**src/rtl/serial_adder_pkg.sv**
```systemverilog
// Shared types for the bit-serial adder: FSM state encoding and counter sizing.
package serial_adder_pkg;

  typedef enum logic [1:0] {
    S_IDLE  = 2'd0,
    S_SHIFT = 2'd1,
    S_DONE  = 2'd2
  } state_t;

  // Bit-position counter width; never narrower than one bit.
  function automatic int count_width(input int width);
    return (width > 1) ? $clog2(width) : 1;
  endfunction

endpackage

```
**src/rtl/serial_adder_full_adder.sv**
```systemverilog
// Single-bit full adder; port shape mirrors the subtractor bit cell.
module full_adder (
  output logic s,
  output logic cout,
  input  logic x,
  input  logic y,
  input  logic cin
);

  assign s    = x ^ y ^ cin;
  assign cout = (x & y) | (x & cin) | (y & cin);

endmodule

```
**src/rtl/serial_adder.sv**
```systemverilog
// Bit-serial WIDTH-bit adder: operands captured on start, summed LSB-first
// through one full adder and a carry flop, result flagged by a done pulse.
module serial_adder
  import serial_adder_pkg::*;
#(
  parameter int WIDTH = 4
) (
  input  logic             clock,
  input  logic             reset,
  input  logic             start,
  input  logic [WIDTH-1:0] a,
  input  logic [WIDTH-1:0] b,
  input  logic             cin,
  output logic [WIDTH-1:0] sum,
  output logic             cout,
  output logic             busy,
  output logic             done
);

  localparam int CW = count_width(WIDTH);

  state_t           state, state_nx;
  logic [WIDTH-1:0] a_sh, b_sh, res;
  logic             carry;
  logic [CW-1:0]    count;
  logic             bit_s, bit_c;
  logic             last;

  full_adder u_fa (
    .s    (bit_s),
    .cout (bit_c),
    .x    (a_sh[0]),
    .y    (b_sh[0]),
    .cin  (carry)
  );

  assign last = (count == CW'(WIDTH - 1));

  always_comb begin
    state_nx = state;
    busy     = (state != S_IDLE);
    done     = 1'b0;
    case (state)
      S_IDLE:  if (start) state_nx = S_SHIFT;
      S_SHIFT: if (last)  state_nx = S_DONE;
      S_DONE: begin
        done     = 1'b1;
        state_nx = S_IDLE;
      end
      default: state_nx = S_IDLE;
    endcase
  end

  always_ff @(posedge clock) begin
    if (reset) state <= S_IDLE;
    else       state <= state_nx;
  end

  // The final bit is merged straight into sum so the result lands on the
  // same edge that leaves SHIFT, rather than one edge later via res.
  always_ff @(posedge clock) begin
    if (reset) begin
      a_sh  <= '0;
      b_sh  <= '0;
      res   <= '0;
      carry <= 1'b0;
      count <= '0;
      sum   <= '0;
      cout  <= 1'b0;
    end else begin
      case (state)
        S_IDLE: begin
          if (start) begin
            a_sh  <= a;
            b_sh  <= b;
            res   <= '0;
            carry <= cin;
            count <= '0;
          end
        end
        S_SHIFT: begin
          a_sh  <= a_sh >> 1;
          b_sh  <= b_sh >> 1;
          res   <= {bit_s, res[WIDTH-1:1]};
          carry <= bit_c;
          count <= count + CW'(1);
          if (last) begin
            sum  <= {bit_s, res[WIDTH-1:1]};
            cout <= bit_c;
          end
        end
        default: ;
      endcase
    end
  end

endmodule

```
**config.mk**
```make
export PLATFORM = ihp-sg13g2
export DESIGN_NAME = serial_adder
export DESIGN_NICKNAME = d
export VERILOG_FILES = /design/src/rtl/serial_adder_pkg.sv /design/src/rtl/serial_adder_full_adder.sv /design/src/rtl/serial_adder.sv
export SDC_FILE = /design/constraint.sdc
export NUM_CORES = 1
export LEC_CHECK = 0
export ABC_AREA = 1
export BUFFER_PORTS_ARGS = -buffer_cell sg13g2_buf_2
export CORE_MARGIN = 25
export CORE_UTILIZATION = 35
export DETAILED_ROUTE_END_ITERATION = 6
export PLACE_DENSITY = 0.6
export SLEW_MARGIN = 20
export SYNTH_ARGS = -nofsm -noshare
export SYNTH_HDL_FRONTEND = slang
export SYNTH_SLANG_ARGS = --single-unit
```
**constraint.sdc**
```tcl
create_clock -name clock -period 1.19 [get_ports clock]
set_input_delay 0.238 -clock clock [delete_from_list [all_inputs] [get_ports clock]]
set_output_delay 0.238 -clock clock [all_outputs]
set_load 0.02 [all_outputs]
```
== Yosys cells after proc, flatten, opt, wreduce, memory -nomap -nowiden ==
Index checks and enable logic that the tools add are counted.

* Output and inout port bits: 7
* Input port bits: 12
* Register bits after elaboration: 22

* Bitwise gates (word level): 7
* Equal/unequal tests: 5
* Reductions and logical operators: 6
* Add/sub/neg operators: 1
* Mux-type cells: 14

{| class="wikitable"
|+ Operator list
! operator !! count
|-
| one-hot mux 4 bit (2 select lines) || 3
|-
| 2-to-1 mux 4 bit || 3
|-
| one-hot mux 2 bit (2 select lines) || 2
|-
| 2-to-1 mux 2 bit || 3
|-
| AND reduction 2 bit || 3
|-
| == test 2 bit (second input constant) || 2
|-
| inequality test 2 bit (second input constant) || 2
|-
| nonzero test 2 bit || 2
|-
| bitwise AND 1 bit || 3
|-
| adder 2 x 1 -> 2 bit (second input constant) || 1
|-
| == test 2 x 1 -> 1 bit (second input constant) || 1
|-
| zero test 2 bit || 1
|-
| 2-to-1 mux 1 bit || 2
|-
| bitwise OR 1 bit || 2
|-
| one-hot mux 1 bit (2 select lines) || 1
|-
| bitwise XOR 1 bit || 2
|}

== Logic depth before layout (Yosys ltp) ==
Gate-level depths: netlist (run 1).

* Word-level depth: 4
* Depth in mapped cells: 6
* Gate-level depth less buffers: 6

== Modules after synthesis ==
A second synthesis (run 1) with hierarchy kept.

* Cell total of the unflattened synthesis: 144
* Area, all modules: 2003.1 um2

{| class="wikitable"
|+ By module, submodules not included
! module !! cells each !! instances !! sequential area each (um2) !! area each (um2)
|-
| serial_adder || 137 || 1 || 1028.8 || 1939.6
|-
| full_adder || 7 || 1 || 0.0 || 63.5
|}

== Least setup slack after synthesis (run 1) ==
No wires, ideal clock.

* Path type: register -> register
* Start: register state[0]
* End: register sum[3]
* Cell stages (with the launch flop): 7
* Path slack: 0.369 ns
* Buffers on the path: 0
* Period minus slack after synthesis: 0.821 ns
* Arrival: 0.703 ns
* Data required time: 1.072 ns
* Cell sequence: dfrbpq_1 inv_4 nor2_2 nand2_2 inv_2 nor2b_1 nor2b_1

* Cells in the longest elaborated chain, start to end: 2

{| class="wikitable"
|+ Ends and longest elaborated chain
! what !! RTL line !! source
|-
| start: declaration || serial_adder.sv:22 || <nowiki>state_t state, state_nx;</nowiki>
|-
| start signal: assignment || serial_adder.sv:56 || <nowiki>else state <= state_nx;</nowiki>
|-
| == test 2 x 1 -> 1 bit || serial_adder.sv:71 || <nowiki>case (state)</nowiki>
|-
| AND reduction 2 bit (no source line) || - ||
|-
| end signal: assignment || serial_adder.sv:88 || <nowiki>sum <= {bit_s, res[WIDTH-1:1]};</nowiki>
|-
| end: declaration || serial_adder.sv:14 || <nowiki>output logic [WIDTH-1:0] sum,</nowiki>
|}

Every way passes these cells.
A chain may end at the register's enable or synchronous reset.

== Worst setup path in the final report (run 1) ==
* Start: register state[0]
* End: register b_sh[2]

* Cells in the longest elaborated chain, start to end: 3
* Elaborated cells on any way between the ends: 6
* Those cells by class: eq/ne: 2; mux: 1; reduce/logical: 3

{| class="wikitable"
|+ Ends and longest elaborated chain
! what !! RTL line !! source
|-
| == test 2 x 1 -> 1 bit / zero test 2 bit (equally long branches) || serial_adder.sv:71 ||
|-
| nonzero test 2 bit (no source line) / inequality test 2 bit (equally long branches) || - ||
|-
| AND reduction 2 bit (no source line) || - ||
|-
| end signal: assignment || serial_adder.sv:83 || <nowiki>b_sh <= b_sh >> 1;</nowiki>
|-
| end: declaration || serial_adder.sv:23 || <nowiki>logic [WIDTH-1:0] a_sh, b_sh, res;</nowiki>
|}

Several ways; a longest one is shown, not always the timed one.

==> reports/results.txt, run 1 <==
status: completed
WP data arrival: 1.00 ns
Port Buffers: 18
Worst-path clk slew: 0.04 ns
Fmax achieved: 1.07 GHz
Chip Width: 123 um
synth cell count leaders: nand2_1 (30), dfrbpq_1 (21), o21ai_1 (10)
Pwr per Cell Area: 637 nW/um2
CTS buffer count: 5
# rows: 19
final worst slack: 0.253 ns
diode count: 0
vias in the first global route: 898
CTS tree: done
leakage power total: 190 nW
IR drop worst, VDD: 6.44 mV
core area: 5210 um2
TritonRoute pass-1 iters: 4
Clk Latency, worst-skew pair: 0.19 ns
Vias: 869
Worst setup SP type: register
Fill cells: 330
post-CTS setup buffers: 0
crit path kind: register to register
synthesized area: 1880 um2
Clock Skew: 0.00272 ns
CP bufs+invs: 2
max-fanout violation count: 0
Die H: 123 um
Max clock buf depth: 2
final core utilization: 43.8%
first-pass GRT wire length: 5290 um
multi-input logic area: 735 um2
Layout Nets: 181
remaining global-route overflow: 0
Final GP Congestion: 0.473
Critical Path RT: 1.26 ns
Syn. warnings: 1
cts hold-fix bufs: 0
Tightest Hold Check Type: input port to register
Clock Root Buffer: buf_4
Slowest cell on crit path: dfrbpq_1
setup TNS: 0 ns
post-synth cell types: 21
top-area cell type share of the netlist area: 54.7%
endpoint type of the worst setup path: register
Crit Path Max Fanout: 8
dpl cells: 162
Post-CTS Resized: 0
Post-Syn Area per Cell: 15.5 um2
Rel. slew slack: 87.7%
register bit total from synthesis: 21
dpl ws: 0.244 ns
hpwl dp: 2640 um
Wirelength per Cell: 18.9 um
CP Cell Sequence: inv_4 -> nor2_2 -> buf_1 -> nand2_1 -> nand3_1 -> nor2b_1
Tot Pwr: 0.00145 W
post-route non-filler standard cell count: 170
Sequential Area: 1030 um2
clk sinks: 21
max cap viols: 0
share of cells above drive strength 1: 18.8%
Final Max Tran Viols: 0
Total Wirelength: 3210 um
worst-margin pin slew: 0.309 ns
most frequent cell after synthesis: nand2_1
Primary FF master, synth: dfrbpq_1
sequential share of the synthesized area: 54.7%
CP top delay family: simple AND/OR/NAND/NOR gates
unrepaired setup endpoints after global routing: false
area grow syn2layout: 21.4%
cells after synthesis: 121
Global Route Usage Sum: 3.19%
io pins: 19
vias per inst: 5.11
initial core utilization: 36.1%
DRC viols: 0
largest net degree at the start of global routing: 9
final period utilization: 78.7%
Antenna Violating Nets Remaining: 0
biggest area consumer among synthesized cells: dfrbpq_1
minimum clock period: 0.937 ns
Final Hold Fails: 0
initial antenna violation count: 0
H-Tree Depth: 2
Well Taps: 0
DR iter-0 viols: 50
dominant cells by area after synthesis: dfrbpq_1 (55%), nand2_1 (12%), o21ai_1 (4.8%), nor2b_1 (4.3%), nor2_1 (3.5%)
Final setup viols: 0
slowest stage delay, CP: 0.28 ns
die area: 15,200 um2
==> kinds of logic (layout without fill, tap and decap cells) <==
kind of cell              after synthesis  in the layout  synth area share, %
AOI/OAI and AO/OA                      21             21                 10.9
xor gates and xnor gates                1              1                0.772
buffers and inverters                  14             43                 5.79
DFF                                    21             21                 54.7
other                                   1             21                0.386
and+or+nand+nor                        63             63                 27.4
==> area by class of cell <==
class                   instances  share of cell area [%]
tie cells                      21                    6.68
clock inverters                 3                   0.715
multi-input cells              85                    32.2
flip-flops and latches         21                    45.1
clock buffers                   5                    3.18
inverters                      12                    3.42
repair buffers                 23                    8.74
==> layout by cell type, fill, tap and decap left out, drive strengths merged <==
cell	instances
nor3	3
nand2	33
dfrbpq	21
nand2b	1
nand3	7
nor2b	9
inv	15
nor2	10
o21ai	10
a22oi	5
xnor2	1
a21oi	6
buf	28
tiehi	21
==> sequential cells by signal, summed over array words and instances (netlist names) <==
name	count
a_sh	4
b_sh	4
sum	4
res	3
count	2
state	2
carry	1
cout	1
==> metal layers <==
metal	GRT usage, %	wire length [um]	share of wire (%)	vias to the layer above
Metal1	-	-	-	484
Metal3	4.87	1400	43	2
Metal5	0	0	0	-
Metal2	8.28	1790	56	383
Metal4	0	28	0.87	0
==> power breakdown <==
part	switching [W]	internal (W)
registers	0.0000179	0.000996
logic	0.0000725	0.0000518
clock network	0.000154	0.000162
==> per-stage QoR <==
stage | area [um2] | hold slack (ns)
finish | 2280 | 0.250
global route | 2280 | 0.244
CTS | 2280 | 0.243
detailed placement | 2190 | 0.278
global placement | 2190 | 0.276
floorplan | 2020 | 0.265
==> final timing paths <==
check / startpoint / to / slack (ns) / depth (start not counted)
worst max register to register: state[0]$_SDFFE_PP0P_ / b_sh[2]$_SDFFE_PP0P_ / 0.25 / 6
worst min register to register: count[1]$_SDFFE_PP0P_ / count[1]$_SDFFE_PP0P_ / 0.29 / 2
worst max-delay path: state[0]$_SDFFE_PP0P_ / b_sh[2]$_SDFFE_PP0P_ / 0.25 / 6
worst min-delay path: reset / cout$_SDFFE_PP0P_ / 0.25 / 2
Power figures use the tool's default switching activity.
==> run 2: changes to the inputs <==
--- a/config.mk
+++ b/config.mk
@@ -10,7 +10,7 @@
 export CORE_MARGIN = 25
 export CORE_UTILIZATION = 35
 export DETAILED_ROUTE_END_ITERATION = 6
-export PLACE_DENSITY = 0.6
+export PLACE_DENSITY = 0.62
 export SLEW_MARGIN = 20
 export SYNTH_ARGS = -nofsm -noshare
 export SYNTH_HDL_FRONTEND = slang
==> constraint.sdc (replaced) <==
create_clock -name clock -period 0.8 [get_ports clock]
set_input_delay 0.16 -clock clock [delete_from_list [all_inputs] [get_ports clock]]
set_output_delay 0.16 -clock clock [all_outputs]
set_load 0.02 [all_outputs]
==> reports/results.txt, run 2 (synthesis results as in run 1) <==
Sequential Area: 1030 um2 (+0.35%)
slowest stage delay, CP: 0.20 ns (-0.08 ns)
vias in the first global route: 931 (+3.7%)
cts hold-fix bufs: 0 (unchanged)
Rel. slew slack: 92.5% (+4.8 points)
combinational power share: 9.8% (+1.3 points)
hpwl dp: 2890 um (+9.5%)
clk sinks: 21 (unchanged)
Final Max Tran Viols: 0 (unchanged)
H-Tree Depth: 2 (unchanged)
Clock Skew: 0.00209 ns (-0.000633 ns)
minimum clock period: 0.830 ns (-0.107 ns)
CTS tree: done
Well Taps: 0 (unchanged)
Pint: 0.00182 W (+50%)
first-pass GRT wire length: 5750 um (+8.6%)
power share of the sequential group: 68.7% (-1.0 points)
Worst-path clk slew: 0.04 ns (about the same)
Area after DPL: 2270 um2 (+3.5%)
Wirelength per Cell: 19.3 um (+2.2%)
Total Wirelength: 3570 um (+11%)
Critical Path RT: 0.88 ns (-0.38 ns)
worst-margin pin slew: 0.188 ns (-0.121 ns)
initial core utilization: 36.1% (unchanged)
Slowest cell on crit path: dfrbpq_2
leakage power total: 176 nW (-7.4%)
share of cells above drive strength 1: 27.6% (+8.7 points)
unrepaired setup endpoints after global routing: true
largest net degree at the start of global routing: 8 (-1)
most common cell after layout, fill and taps aside: nand2_1
Chip Width: 123 um (unchanged)
WP data arrival: 0.91 ns (-0.09 ns)
# rows: 19 (unchanged)
Layout Nets: 196 (+8.3%)
commonest non-fill, non-tap cells in the layout: nand2_1 (28), buf_2 (25), tiehi (21)
max cap viols: 0 (unchanged)
Worst setup SP type: register
failing checks: negative setup slack
remaining global-route overflow: 0 (unchanged)
DR iter-0 viols: 35 (-30%)
Final Hold Fails: 0 (unchanged)
Die H: 123 um (unchanged)
CP top delay family: simple AND/OR/NAND/NOR gates
dpl ws: -0.0455 ns (-0.289 ns)
Clk Latency, worst-skew pair: 0.19 ns (about the same)
final period utilization: 104% (+25 points)
sw frac: 17.2% (+0.33 points)
CP Cell Sequence: buf_2 -> nor2_2 -> nand2_2 -> buf_8 -> inv_2 -> nor2b_2 -> nor2b_2
Sw Pwr: 0.000377 W (+54%)
TritonRoute pass-1 iters: 4 (unchanged)
Vias: 877 (+0.92%)
diode count: 0 (unchanged)
core area: 5210 um2 (unchanged)
status: complete, but fails checks
io pins: 19 (unchanged)
IR drop worst, VDD: 4.80 mV (-25%)
setup TNS: -0.0582 ns (-0.0582 ns)
CP bufs+invs: 3 (+1)
Final GP Congestion: 0.460 (-2.8%)
Clock Root Buffer: buf_4
Antenna Violating Nets Remaining: 0 (unchanged)
DRC viols: 0 (unchanged)
Clk pwr share: 21.5% (-0.3 points)
vias per inst: 4.74 (-7.3%)
multi-input logic area: 766 um2 (+4.2%)
Tightest Hold Check Type: input port to register
CTS buffer count: 5 (unchanged)
initial antenna violation count: 0 (unchanged)
die area: 15,200 um2 (unchanged)
Final setup viols: 7 (+7)
largest registers: a_sh x4, b_sh x4, sum x4
final worst slack: -0.0296 ns (-0.283 ns)
Port Buffers: 18 (unchanged)
Fmax achieved: 1.21 GHz (+13%)
max-fanout violation count: 0 (unchanged)
area grow syn2layout: 31.9%
Global Route Usage Sum: 3.44% (+0.25 points)
final instance area: 2480 um2 (+8.6%)
Max clock buf depth: 2 (unchanged)
Pwr per Cell Area: 886 nW/um2 (+39%)
Fill cells: 338 (+2.4%)
endpoint type of the worst setup path: register
crit path kind: register to register
crit-path most repeated cell: nor2b_2
Crit Path Max Fanout: 3 (-5)
## run 2: cell types whose count changed in the layout (fill, tap and decap cells not counted), sizes merged
cell / before / now
buf: 28 / 43
## run 2: area by class of cell
class,instances,share of cell area (%)
clock inverter,3,0.659
multi-input combinational,85,30.9
tie,21,6.15
sequential,21,41.7
clock buffer,5,2.93
timing repair buffer,38,14.6
inverter,12,3.15
## run 2: per-stage QoR
stage / hold slack [ns] / power, W / instances / utilization, %
6_report: 0.173 / 0.00220 / 185 / 47.6
5_1_grt: 0.169 / 0.00229 / 185 / 47.6
4_1_cts: 0.165 / 0.00221 / 184 / 46.6
3_5_place_dp: 0.284 / 0.00173 / 171 / 43.6
3_3_place_gp: 0.276 / 0.00172 / 171 / 43.6
2_1_floorplan: 0.216 / 0.00165 / 141 / -
## run 2: power by group through the flow
stage          logic, W  clock network [W]  registers (W)
4_1_cts        0.000210           0.000494        0.00151
3_5_place_dp   0.000205                  0        0.00152
5_1_grt        0.000244           0.000540        0.00151
6_report       0.000216           0.000472        0.00151
3_3_place_gp   0.000199                  0        0.00152
2_1_floorplan  0.000134                  0        0.00152
## run 2: worst paths after layout
| path | slack, ns | endpoint | startpoint | depth (start not counted) |
|---|---|---|---|---|
| setup / recovery | -0.03 | sum[3]$_SDFFE_PP0P_ | state[1]$_SDFFE_PP0P_ | 7 |
| hold / removal | 0.17 | a_sh[3]$_SDFFE_PP0P_ | a[3] | 3 |
| setup reg to reg | -0.03 | sum[3]$_SDFFE_PP0P_ | state[1]$_SDFFE_PP0P_ | 7 |
| hold reg to reg | 0.30 | res[1]$_SDFFE_PP0P_ | res[2]$_SDFFE_PP0P_ | 2 |
## run 2: what timing repair did
| action | in CTS | in global routing |
|---|---|---|
| gates resized for setup | 3 | 10 |
| setup buffers | 5 | 2 |
| pin swaps | 3 | 4 |
| setup endpoints to repair | 9 | 21 |
## run 2: worst reg2reg max path, stage delays in order, from the launching register on
cell,delay (ns)
dfrbpq_2,0.20
buf_2,0.08
nor2_2,0.08
nand2_2,0.10
buf_8,0.10
inv_2,0.03
nor2b_2,0.10
nor2b_2,0.03
## run 2: per-layer routing
metal,wire (um),GRT usage [%]
Metal3,1330,4.94
Metal2,2220,9.36
Metal4,28,0
Metal5,0,0
==> run 3: changes to the inputs <==
--- a/config.mk
+++ b/config.mk
@@ -7,11 +7,13 @@
 export LEC_CHECK = 0
 export ABC_AREA = 1
 export BUFFER_PORTS_ARGS = -buffer_cell sg13g2_buf_2
+export CAP_MARGIN = 10
 export CORE_MARGIN = 25
 export CORE_UTILIZATION = 35
 export DETAILED_ROUTE_END_ITERATION = 6
-export PLACE_DENSITY = 0.62
+export PLACE_DENSITY = 0.61
 export SLEW_MARGIN = 20
 export SYNTH_ARGS = -nofsm -noshare
 export SYNTH_HDL_FRONTEND = slang
+export SYNTH_HIERARCHICAL = 1
 export SYNTH_SLANG_ARGS = --single-unit
==> reports/results.txt, run 3 <==
status: complete, but fails checks
failing checks: negative setup slack
IR drop worst, VDD: 5.61 mV (+17%)
Final Hold Fails: 0 (unchanged)
Worst-path clk slew: 0.05 ns (about the same)
Global Route Usage Sum: 3.39% (-0.052 points)
final instance area: 2870 um2 (+16%)
CP Cell Sequence: buf_8 -> nor2_2 -> inv_2 -> buf_8
max-fanout violation count: 0 (unchanged)
WP data arrival: 0.66 ns (-0.25 ns)
Total Wirelength: 3750 um (+4.9%)
unrepaired setup endpoints after global routing: true
vias in the first global route: 1,048 (+13%)
Clk pwr share: 20.9% (-0.6 points)
# rows: 19 (unchanged)
hpwl dp: 2800 um (-3.0%)
cells after synthesis: 144 (+19%)
Clk Latency, worst-skew pair: 0.19 ns (about the same)
Crit Path Max Fanout: 3 (unchanged)
slowest stage delay, CP: 0.21 ns (about the same)
Clock Skew: 0.00511 ns (+0.00303 ns)
Pint: 0.00187 W (+2.9%)
worst-margin pin slew: 0.118 ns (-0.0697 ns)
CTS tree: done
DR iter-0 viols: 41 (+17%)
Chip Width: 126 um (+1.9%)
final period utilization: 103% (-0.73 points)
combinational power share: 13.5% (+3.7 points)
vias per inst: 4.69 (-1.1%)
Area after DPL: 2440 um2 (+7.5%)
Fmax achieved: 1.21 GHz (+0.71%)
remaining global-route overflow: 0 (unchanged)
diode count: 0 (unchanged)
WL Metal4: 20 um (-29%)
Worst setup SP type: register
crit path kind: register to output port
Pwr per Cell Area: 794 nW/um2 (-10%)
sequential share of the synthesized area: 51.4% (-3.4 points)
final worst slack: -0.0238 ns (+0.00583 ns)
largest registers: a_sh x4, b_sh x4, sum x4
Vias: 1,022 (+17%)
Final GP Congestion: 0.516 (+12%)
H-Tree Depth: 2 (unchanged)
core area: 5380 um2 (+3.3%)
Primary FF master, synth: dfrbpq_1
Layout Nets: 229 (+17%)
Post-Syn Area per Cell: 13.9 um2 (-10%)
CTS buffer count: 5 (unchanged)
Rel. slew slack: 95.3% (+2.8 points)
TritonRoute pass-1 iters: 4 (unchanged)
post-route non-filler standard cell count: 218 (+18%)
minimum clock period: 0.824 ns (-0.00583 ns)
crit-path most repeated cell: buf_8
Metal3 wire length: 1610 um (+21%)
largest net degree at the start of global routing: 9 (+1)
DRC viols: 0 (unchanged)
Antenna Violating Nets Remaining: 0 (unchanged)
leakage power total: 171 nW (-3.2%)
Final Max Tran Viols: 0 (unchanged)
post-synth cell types: 18 (-14%)
io pins: 19 (unchanged)
first-pass GRT wire length: 5860 um (+2.0%)
Die H: 126 um (+1.9%)
dominant cells by area after synthesis: dfrbpq_1 (51%), nand2_1 (16%), nor2_1 (9.4%), nand3_1 (7.7%), inv_1 (3.0%)
area grow syn2layout: 43.3%
Port Buffers: 18 (unchanged)
Well Taps: 0 (unchanged)
Clock Root Buffer: buf_4
register bit total from synthesis: 21 (unchanged)
most common cell after layout, fill and taps aside: nand2_1
synthesized area: 2000 um2 (+6.6%)
die area: 15,800 um2 (+3.9%)
share of cells above drive strength 1: 36.2% (+8.7 points)
Tightest Hold Check Type: input port to register
top-area cell type share of the netlist area: 51.4% (-3.4 points)
dpl cells: 200 (+17%)
clk sinks: 21 (unchanged)
biggest area consumer among synthesized cells: dfrbpq_1
WHS Path Cells: 2 (-1)
Slowest cell on crit path: dfrbpq_2
initial antenna violation count: 0 (unchanged)
commonest non-fill, non-tap cells in the layout: nand2_1 (32), buf_2 (27), tiehi (21)
initial core utilization: 37.2% (+1.1 points)
endpoint type of the worst setup path: output port
Syn. warnings: 4 (+3)
Wirelength per Cell: 17.2 um (-11%)
Critical Path RT: 0.64 ns (-0.24 ns)
synth cell count leaders: nand2_1 (45), nor2_1 (26), dfrbpq_1 (21)
max cap viols: 0 (unchanged)
sw frac: 17.9% (+0.69 points)
power share of the sequential group: 65.6% (-3.1 points)
cts hold-fix bufs: 0 (unchanged)
reg2reg path depth: 8 (+1)
Final setup viols: 9 (+2)
Hold Slack: 0.121 ns (-0.0521 ns)
most frequent cell after synthesis: nand2_1
Max clock buf depth: 2 (unchanged)
Sw Pwr: 0.000407 W (+7.9%)
Metal2 Routed Length: 2110 um (-4.6%)
## run 3: cell type report
type | count | area [um2]
Fill cell | 330 | 2510
Sequential cell | 21 | 1040
Multi-Input combinational cell | 107 | 956
Timing Repair Buffer | 49 | 564
Tie cell | 21 | 152
Clock buffer | 5 | 72.6
Inverter | 12 | 72.6
Clock inverter | 3 | 16.3
## run 3: path summary, 6_finish.rpt
path | startpoint | endpoint | slack [ns]
worst max-delay path | state[0]$_SDFFE_PP0P_ | busy | -0.02
worst min-delay path | reset | state[1]$_SDFFE_PP0P_ | 0.12
worst max register to register | state[1]$_SDFFE_PP0P_ | b_sh[1]$_SDFFE_PP0P_ | -0.02
worst min register to register | sum[1]$_SDFFE_PP0P_ | sum[1]$_SDFFE_PP0P_ | 0.28
## run 3: cells by family after synthesis
group | count (synthesis) | share of synthesized area, %
other | 1 | 0.362
buffers and inverters | 15 | 5.62
flip-flops | 21 | 51.4
AO/OA/AOI/OAI | 10 | 4.53
XOR/XNOR | 1 | 0.725
AND/OR/NAND/NOR | 96 | 37.4
## run 3: what timing repair did
action	4_1_cts	5_1_grt
setup buffers	7	5
gates cloned	0	0
gates resized for setup	13	42
endpoints found under the setup margin	12	22
pin swaps	3	18
## run 3: per-stage QoR
step	setup slack [ns]	total power [W]	util, %	TNS, ns
final	-0.0238	0.00228	53.4	-0.101
after CTS	-0.0253	0.00223	49.0	-0.0262
after detailed placement	-0.0226	0.00172	45.4	-0.0779
after global placement	0.0123	0.00171	45.4	0
after global routing	-0.0832	0.00239	53.4	-0.962
after floorplan	0.0522	0.00164	-	0
## run 3: metal layers
metal / GRT usage (%) / vias to the layer above / part of all wire (%)
Metal4: 0 / 0 / 0.53
Metal2: 8.39 / 417 / 56
Metal5: 0 / - / 0
Metal3: 5.50 / 7 / 43
Metal1: - / 598 / -
## run 3: worst max-delay path, delay by kind of cell (launching register included)
kind	cells	cell delay, ns
buffers and inverters	3	0.20
AND/OR/NAND/NOR	1	0.06
flip-flops	1	0.21
## run 3: power by group through the flow
stage	clock network, W	registers [W]	logic (W)
4_1_cts	0.000498	0.00149	0.000239
5_1_grt	0.000550	0.00149	0.000343
2_1_floorplan	0	0.00151	0.000137
3_3_place_gp	0	0.00150	0.000208
6_report	0.000476	0.00149	0.000309
3_5_place_dp	0	0.00151	0.000213
